$ cat src/rtl/tpu_pkg.sv
// Shared constants and types for the TPU result write path.
package tpu_pkg;
  localparam int ARRAY_SIZE = 8;
  localparam int W          = 16;
  localparam int ACC_W      = 32;

  function automatic int num_diag(input int n);
    return 2 * n - 1;
  endfunction

  localparam int NUM_DIAG = num_diag(ARRAY_SIZE);

  typedef enum logic [1:0] {IDLE, RUN, DONE} state_t;
endpackage

$ cat src/rtl/tpu_lane_narrow.sv
// ACC_W -> W conversion for one output lane.
// Defining TPU_SKEW_SAT_EN selects signed saturation; otherwise plain truncation.
module tpu_lane_narrow
  import tpu_pkg::*;
#(
  parameter int IN_W  = ACC_W,
  parameter int OUT_W = W
) (
  input  logic [IN_W-1:0]  acc,
  output logic [OUT_W-1:0] res
);
`ifdef TPU_SKEW_SAT_EN
  // In range only when every bit from the output sign bit upward agrees.
  logic [IN_W-OUT_W:0] hi;
  logic                fits;
  assign hi   = acc[IN_W-1:OUT_W-1];
  assign fits = (hi == '0) || (hi == '1);
  assign res  = fits       ? acc[OUT_W-1:0] :
                acc[IN_W-1] ? {1'b1, {(OUT_W-1){1'b0}}} :
                              {1'b0, {(OUT_W-1){1'b1}}};
`else
  logic unused_hi;
  assign unused_hi = ^acc[IN_W-1:OUT_W];
  assign res       = acc[OUT_W-1:0];
`endif
endmodule

$ cat src/rtl/tpu_result_skewer.sv
// Buffers the 8x8 accumulator result row by row and writes it out as 15 skewed
// diagonal words. Optional lane saturation: define TPU_SKEW_SAT_EN.
module tpu_result_skewer #(
  parameter int ARRAY_SIZE = tpu_pkg::ARRAY_SIZE,
  parameter int W          = tpu_pkg::W,
  parameter int ACC_W      = tpu_pkg::ACC_W
) (
  input  logic                      clk,
  input  logic                      srstn,
  input  logic                      start,
  input  logic                      in_valid,
  output logic                      in_ready,
  input  logic [ARRAY_SIZE*ACC_W-1:0] in_data,
  output logic                      sram_write_enable,
  output logic [5:0]                sram_waddr,
  output logic [ARRAY_SIZE*W-1:0]   sram_wdata,
  output logic                      done
);
  import tpu_pkg::*;

  localparam int N_DIAG = num_diag(ARRAY_SIZE);
  localparam int RW     = $clog2(ARRAY_SIZE + 1);
  localparam int EW     = $clog2(N_DIAG + 1);
  localparam int IW     = $clog2(ARRAY_SIZE);

  state_t        state, state_nx;
  logic [RW-1:0] rows_in, rows_nx, rows_eff, emin;
  logic [EW-1:0] e, e_nx;
  logic          accept, issue;

  // rbuf[row] keeps the row exactly as it arrived: column j sits at element ARRAY_SIZE-1-j.
  logic [ARRAY_SIZE-1:0][ARRAY_SIZE-1:0][ACC_W-1:0] rbuf, rbuf_eff;
  logic [ARRAY_SIZE-1:0][ACC_W-1:0]                 diag_acc;
  logic [ARRAY_SIZE-1:0][W-1:0]                     diag_w;

  // The row being accepted is bypassed into the mux so diagonal r leaves on the same edge.
  always_comb begin
    accept   = (state == RUN) && in_valid && (rows_in < RW'(ARRAY_SIZE));
    rows_eff = rows_in + RW'(accept);
    emin     = (e >= EW'(ARRAY_SIZE - 1)) ? RW'(ARRAY_SIZE - 1) : RW'(e);
    issue    = (state == RUN) && (e <= EW'(N_DIAG - 1)) && (rows_eff > emin);
    rbuf_eff = rbuf;
    if (accept) rbuf_eff[rows_in[IW-1:0]] = in_data;
  end

  for (genvar k = 0; k < ARRAY_SIZE; k++) begin : g_lane
    logic [EW-1:0] j;
    assign j = e - EW'(k);
    assign diag_acc[k] = ((e >= EW'(k)) && (j < EW'(ARRAY_SIZE))) ?
                         rbuf_eff[k][IW'(ARRAY_SIZE - 1) - j[IW-1:0]] : '0;
    tpu_lane_narrow #(.IN_W(ACC_W), .OUT_W(W)) u_narrow (
      .acc (diag_acc[k]),
      .res (diag_w[ARRAY_SIZE-1-k])
    );
  end

  always_comb begin
    state_nx = state;
    rows_nx  = rows_in;
    e_nx     = e;
    case (state)
      IDLE: if (start) begin
        state_nx = RUN;
        rows_nx  = '0;
        e_nx     = '0;
      end
      RUN: begin
        if (accept) rows_nx = rows_in + RW'(1);
        if (issue) begin
          e_nx = e + EW'(1);
          if (e == EW'(N_DIAG - 1)) state_nx = DONE;
        end
      end
      DONE:    state_nx = IDLE;
      default: state_nx = IDLE;
    endcase
  end

  always_ff @(posedge clk or negedge srstn) begin
    if (!srstn) begin
      state             <= IDLE;
      rows_in           <= '0;
      e                 <= '0;
      in_ready          <= 1'b0;
      sram_write_enable <= 1'b1;
      sram_waddr        <= '0;
      sram_wdata        <= '0;
      done              <= 1'b0;
    end else begin
      state             <= state_nx;
      rows_in           <= rows_nx;
      e                 <= e_nx;
      in_ready          <= (state_nx == RUN) && (rows_nx < RW'(ARRAY_SIZE));
      sram_write_enable <= !issue;
      if (issue) begin
        sram_waddr <= 6'(e);
        sram_wdata <= diag_w;
      end
      done              <= (state == DONE);
    end
  end

  // Data-only storage: never cleared, each run overwrites it row by row.
  always_ff @(posedge clk) begin
    if (accept) rbuf[rows_in[IW-1:0]] <= in_data;
  end
endmodule

$ cat config.mk
export PLATFORM = ihp-sg13g2
export DESIGN_NAME = tpu_result_skewer
export DESIGN_NICKNAME = d
export VERILOG_FILES = /design/src/rtl/tpu_pkg.sv /design/src/rtl/tpu_lane_narrow.sv /design/src/rtl/tpu_result_skewer.sv
export SDC_FILE = /design/constraint.sdc
export NUM_CORES = 2
export LEC_CHECK = 0
export BUFFER_PORTS_ARGS = -buffer_cell sg13g2_buf_4
export CORE_MARGIN = 18
export CORE_UTILIZATION = 51
export DETAILED_ROUTE_END_ITERATION = 10
export PLACE_DENSITY_LB_ADDON = 0.1
export SYNTH_ARGS = -nofsm -noshare
export SYNTH_HDL_FRONTEND = slang
export SYNTH_SLANG_ARGS = --single-unit
$ cat constraint.sdc
create_clock -name clk -period 3.45 [get_ports clk]
set_clock_uncertainty 0.2 [all_clocks]
set_input_delay 0 -clock clk [delete_from_list [all_inputs] [get_ports clk]]
set_output_delay 0 -clock clk [all_outputs]
set_load 0.02 [all_outputs]
* Word-level counts from Yosys, hierarchy flattened *
Cells that the tools add are included.

word-level totals
  bits in registers = 2193
  input bits = 260
  output and inout bits = 137
  logic and storage cells = 181

cells by class
  add/subtract/negate cells = 18
  $lt $le $gt $ge = 29
  equal/unequal tests = 6
  mux-type cells = 39
  reduce and logical (&&, ||, !) cells = 17

operator list
  kind                 number
  $bwmux 2048          1
  $mux 2048            1
  $bmux 32 s3          8
  $demux 256 s3        1
  $mux 16              16
  $mux 256             1
  $lt 4x4->1 const B   10
  $lt 3x4->1 const B   9
  $sub 3x3->3 const A  8
  $mux 4               5
  $ge 4x3->1 const B   4
  $pmux 4 s2           2
  $sub 4x3->4 const B  4
  $logic_and 1x1->1    13
  $add 4x1->4 const B  2
  $ge 4x2->1 const B   2
  $sub 4x2->4 const B  2
  $mux 2               3
  $add 4x1->4          1
  $eq 2x1->1 const B   2
  $eq 4x4->1 const B   1
  $ge 4x1->1 const B   1
  $gt 4x4->1           1
  $le 4x4->1 const B   1
  9 further kinds      10

* Longest topological paths before layout *
  depth in word-level cells = 10
  mapped depth = 13
  gate-level depth less buffers = 8

* Hierarchy *
A second synthesis with hierarchy kept.

unflattened totals
  cells, all modules = 7500
  area total of the unflattened synthesis = 183342.6 um2

by module, submodules not included
  module             times used  cells an instance  area each (um2)  sequential area each (um2)
  tpu_result_skewer  1           7372               182413.7         107432.4
  tpu_lane_narrow    8           16                 116.1            0.0

* Worst setup path before layout *
Ideal clock, no wire load.

  path kind = register to register
  start = reg state[0]
  end = reg sram_wdata[4]
  library setup time = 0.128 ns
  arrival time = 1.299 ns
  required time = 3.122 ns
  slack = 1.823 ns
  stages on the path, launching flop included = 11
  path buffers = 4
  period minus slack after synthesis = 1.627 ns
  cell sequence = dfrbpq_1 > nor2b_1 > buf_2 > nand4_1 > buf_2 > buf_8 > buf_4 > mux4_1 > a21oi_1 > or4_1 > o21ai_1

between the ends
  longest elaborated chain between the ends = 7
  elaborated cells between the ends (all ways) = 11
  classes of those cells = add/sub (1); order compare (1); eq/ne (1); mux (4); reduce/logical (4)

RTL lines
  item                                                                 line                                              RTL
  start, declared                                                      tpu_result_skewer.sv:26                           state_t state, state_nx;
  start signal, assigned                                               tpu_result_skewer.sv:90                           state <= state_nx;
  $eq 2x1->1 *                                                         tpu_result_skewer.sv:38, tpu_result_skewer.sv:41
  parallel branches: the longest is 6 deep, another holds $add 4x1->4  -
  end signal, assigned                                                 tpu_result_skewer.sv:97                           sram_wdata <= diag_w;
  end, declared                                                        tpu_result_skewer.sv:16                           output logic [ARRAY_SIZE*W-1:0] sram_wdata,

Mark *: on every way between the ends. The select of a mux whose other input is x is not followed.
A chain may end at the register's enable or synchronous reset.

==> impl_metrics.py <==
metrics = {
    "route": {
        "wl_per_cell_um": 42.2,
        "drc": 0,
        "vias": 41000,
        "final_antenna_net_count": 0,
        "routed_wl_um": 268000,
        "dr.pass1.iters": 5,
        "via_per_inst": 6.46,
        "first_iter_violations": 2625,
    },
    "setup_path": {
        "crit_type": "flip-flop to flip-flop",
        "arrival_ns": 2.96,
        "cp.required_ns": 3.55,
        "worstSetupStartpointType": "flip-flop",
        "end_kind": "flip-flop",
        "path_max_fanout": 8,
    },
    "final_layout": {
        "stdcell_area_mm2": 0.130,
        "drive_above_1_share_pct": 9.02,
        "area_delta_synth_final_pct": 22.7,
        "antenna_cells_inserted": 0,
        "utilization_pct": 62.8,
        "fin_nets": 6588,
        "instances_no_fill": 6341,
    },
    "status": {
        "status": "finished with violations",
        "violations": "fanout limit",
    },
    "placement": {
        "dp_slack_ns": 0.628,
        "routabilityCongestion": 0.495,
        "dp_hpwl_um": 195000,
        "place_area_mm2": 0.116,
        "placedCellCount": 5867,
        "io_buffers": 266,
    },
    "floorplanning": {
        "die_y_um": 491,
        "tap_cells": 0,
        "die-area_mm2": 0.241,
        "core_mm2": 0.206,
        "rows": 120,
        "die_w_um": 491,
        "ios": 397,
        "start_util_pct": 51.2,
    },
    "clock_network": {
        "path_clk_slew_ns": 0.02,
        "insertion_delay_ns": 0.42,
        "clockBufferDepth": 4,
        "cts_root_buffer": "buf_16",
        "htree_levels": 5,
        "cts_buffers": 196,
        "cts.sinks": 1169,
        "cts_tree": "built",
        "cts_resized": 0,
    },
    "synth": {
        "ys.warnings.count": 1,
        "synth.distinct_cells": 40,
        "syn_area_per_cell_um2": 23.7,
        "ys_seq_area_share_pct": 54.2,
        "syn_area_mm2": 0.106,
        "synthCells": 4460,
        "synth_ff_type": "dfrbpq_1",
        "ys_ff_latch": 1169,
    },
    "sta": {
        "setup_viol": 0,
        "slew_viol_final": 0,
        "max_freq_ghz": 0.350,
        "worst_pin_slew_ns": 1.01,
        "rsz0062_at_grt": "false",
        "drv_fanout": 1,
        "finalSetupTns_ns": 0,
        "min_period_over_period_pct": 82.9,
        "whs_ns": 0.0845,
        "max_slew_margin_pct": 59.6,
        "fin_ws_ns": 0.592,
        "final-hold-violation-count": 0,
        "finalCriticalPeriod_ns": 2.86,
    },
    "power": {
        "vdd_drop_max_mv": 23.3,
        "leakagePower_nw": 5840,
        "power_mw": 63.7,
        "powerDensity_mw_per_mm2": 491,
    },
    "min_path": {
        "min_path_type": "flip-flop to flip-flop",
    },
    "grt": {
        "antenna_found_initial": 1,
        "grt_pass1_wl_um": 376000,
        "grt.total_usage_pct": 14.0,
        "grt_max_degree": 17,
        "grt_overflow": 0,
        "grt_pass1_vias": 42800,
    },
    "job": {
        "maxCapViolations": 0,
    },
}
## what timing repair did
| item | in CTS | in global routing |
|---|---|---|
| hold endpoints to repair | 1180 | 0 |
| setup buffers | 0 | 0 |
| hold buffers | 263 | 0 |
## layout make-up
type | count | area, µm²
fill | 9587 | 76700
sequential | 1169 | 57300
clock inverter | 1 | 5.44
clock buffer | 210 | 9530
timing repair buffer | 1217 | 13500
inverter | 35 | 194
tie | 1026 | 7450
multi-input combinational | 2683 | 41800
## final timing paths
path                           startpoint         endpoint  slack [ns]  cells after the start
hold / removal             sram_wdata[54]   sram_wdata[54]        0.08                      2
max in group asynchronous           srstn  sram_wdata[110]        1.99                      5
hold reg to reg            sram_wdata[54]   sram_wdata[54]        0.08                      2
setup / recovery                 state[0]    sram_wdata[6]        0.59                     11
setup reg to reg                 state[0]    sram_wdata[6]        0.59                     11
min in group asynchronous           srstn   sram_wdata[56]        0.23                      3
## power breakdown
group	total, mW	internal [mW]	switching, mW
sequential	29.2	27.4	1.79
clock	13.3	8.85	4.39
combinational	21.3	10.2	11.0
total	63.7	46.5	17.2
## placed cells by master, fill, tap and decap left out, drive strengths merged, types with 20 or more instances in the layout
cell,n
dfrbpq,1169
buf,1164
mux2,1116
tiehi,1024
o21ai,266
dlygate4sd3,263
nor2,245
mux4,239
nand2,162
nand2b,99
a21oi,91
a22oi,87
a21o,82
a221oi,59
and2,48
nor4,47
inv,36
nor2b,35
or2,28
nor3,23
nand3,20
## Yosys cell counts (8+ instances only)
cell type	instances	area share [%]
nor2b_1	33	0.28
mux2_1	1116	19
nor4_2	8	0.16
or4_1	11	0.15
nand3_1	20	0.17
and2_1	48	0.41
nor2_1	244	1.7
a221oi_1	59	0.81
o21ai_1	266	2.3
nor3_1	22	0.19
buf_2	100	0.86
inv_1	33	0.17
nand2b_1	98	0.84
or2_1	28	0.24
a21o_1	82	0.98
mux4_1	239	8.6
nand4_1	9	0.093
buf_4	138	1.9
buf_1	266	1.8
a21oi_1	90	0.77
nor4_1	39	0.40
buf_8	65	1.4
dfrbpq_1	1169	54
nand2_1	158	1.1
a22oi_1	87	0.89
## kinds of logic after synthesis
logic type | Yosys count | synth area share, %
simple gates | 738 | 5.95
mux | 1355 | 27.8
other cells | 2 | 0.0137
xor+xnor | 5 | 0.0686
buf+inv | 606 | 6.30
flops | 1169 | 54.2
compound gates | 585 | 5.76
## worst max-delay path, stage by stage (launching register included)
cell and delay (ns):
dfrbpq_1 0.20, nor2b_1 0.31, nand4_1 0.50, buf_2 0.23, buf_4 0.12, buf_1 0.20
buf_1 0.22, mux2_1 0.18, mux2_1 0.11, o21ai_1 0.06, nor4_1 0.28, a21o_1 0.13
## state kept, by name (all words and copies together) (netlist names), 2 cells and up
| name | count |
|---|---|
| rows_in | 4 |
| sram_wdata | 128 |
| e | 4 |
| state | 2 |
| sram_waddr | 4 |
| rbuf | 1024 |
## layer usage
metal | track usage, % | vias up | routed length [µm]
Metal1 | - | 19900 | -
Metal4 | 0.505 | 41 | 9160
Metal5 | 0.104 | - | 861
Metal3 | 24.0 | 1056 | 127000
Metal2 | 32.0 | 19900 | 131000
Note: power is estimated with default switching activity, not from simulation.
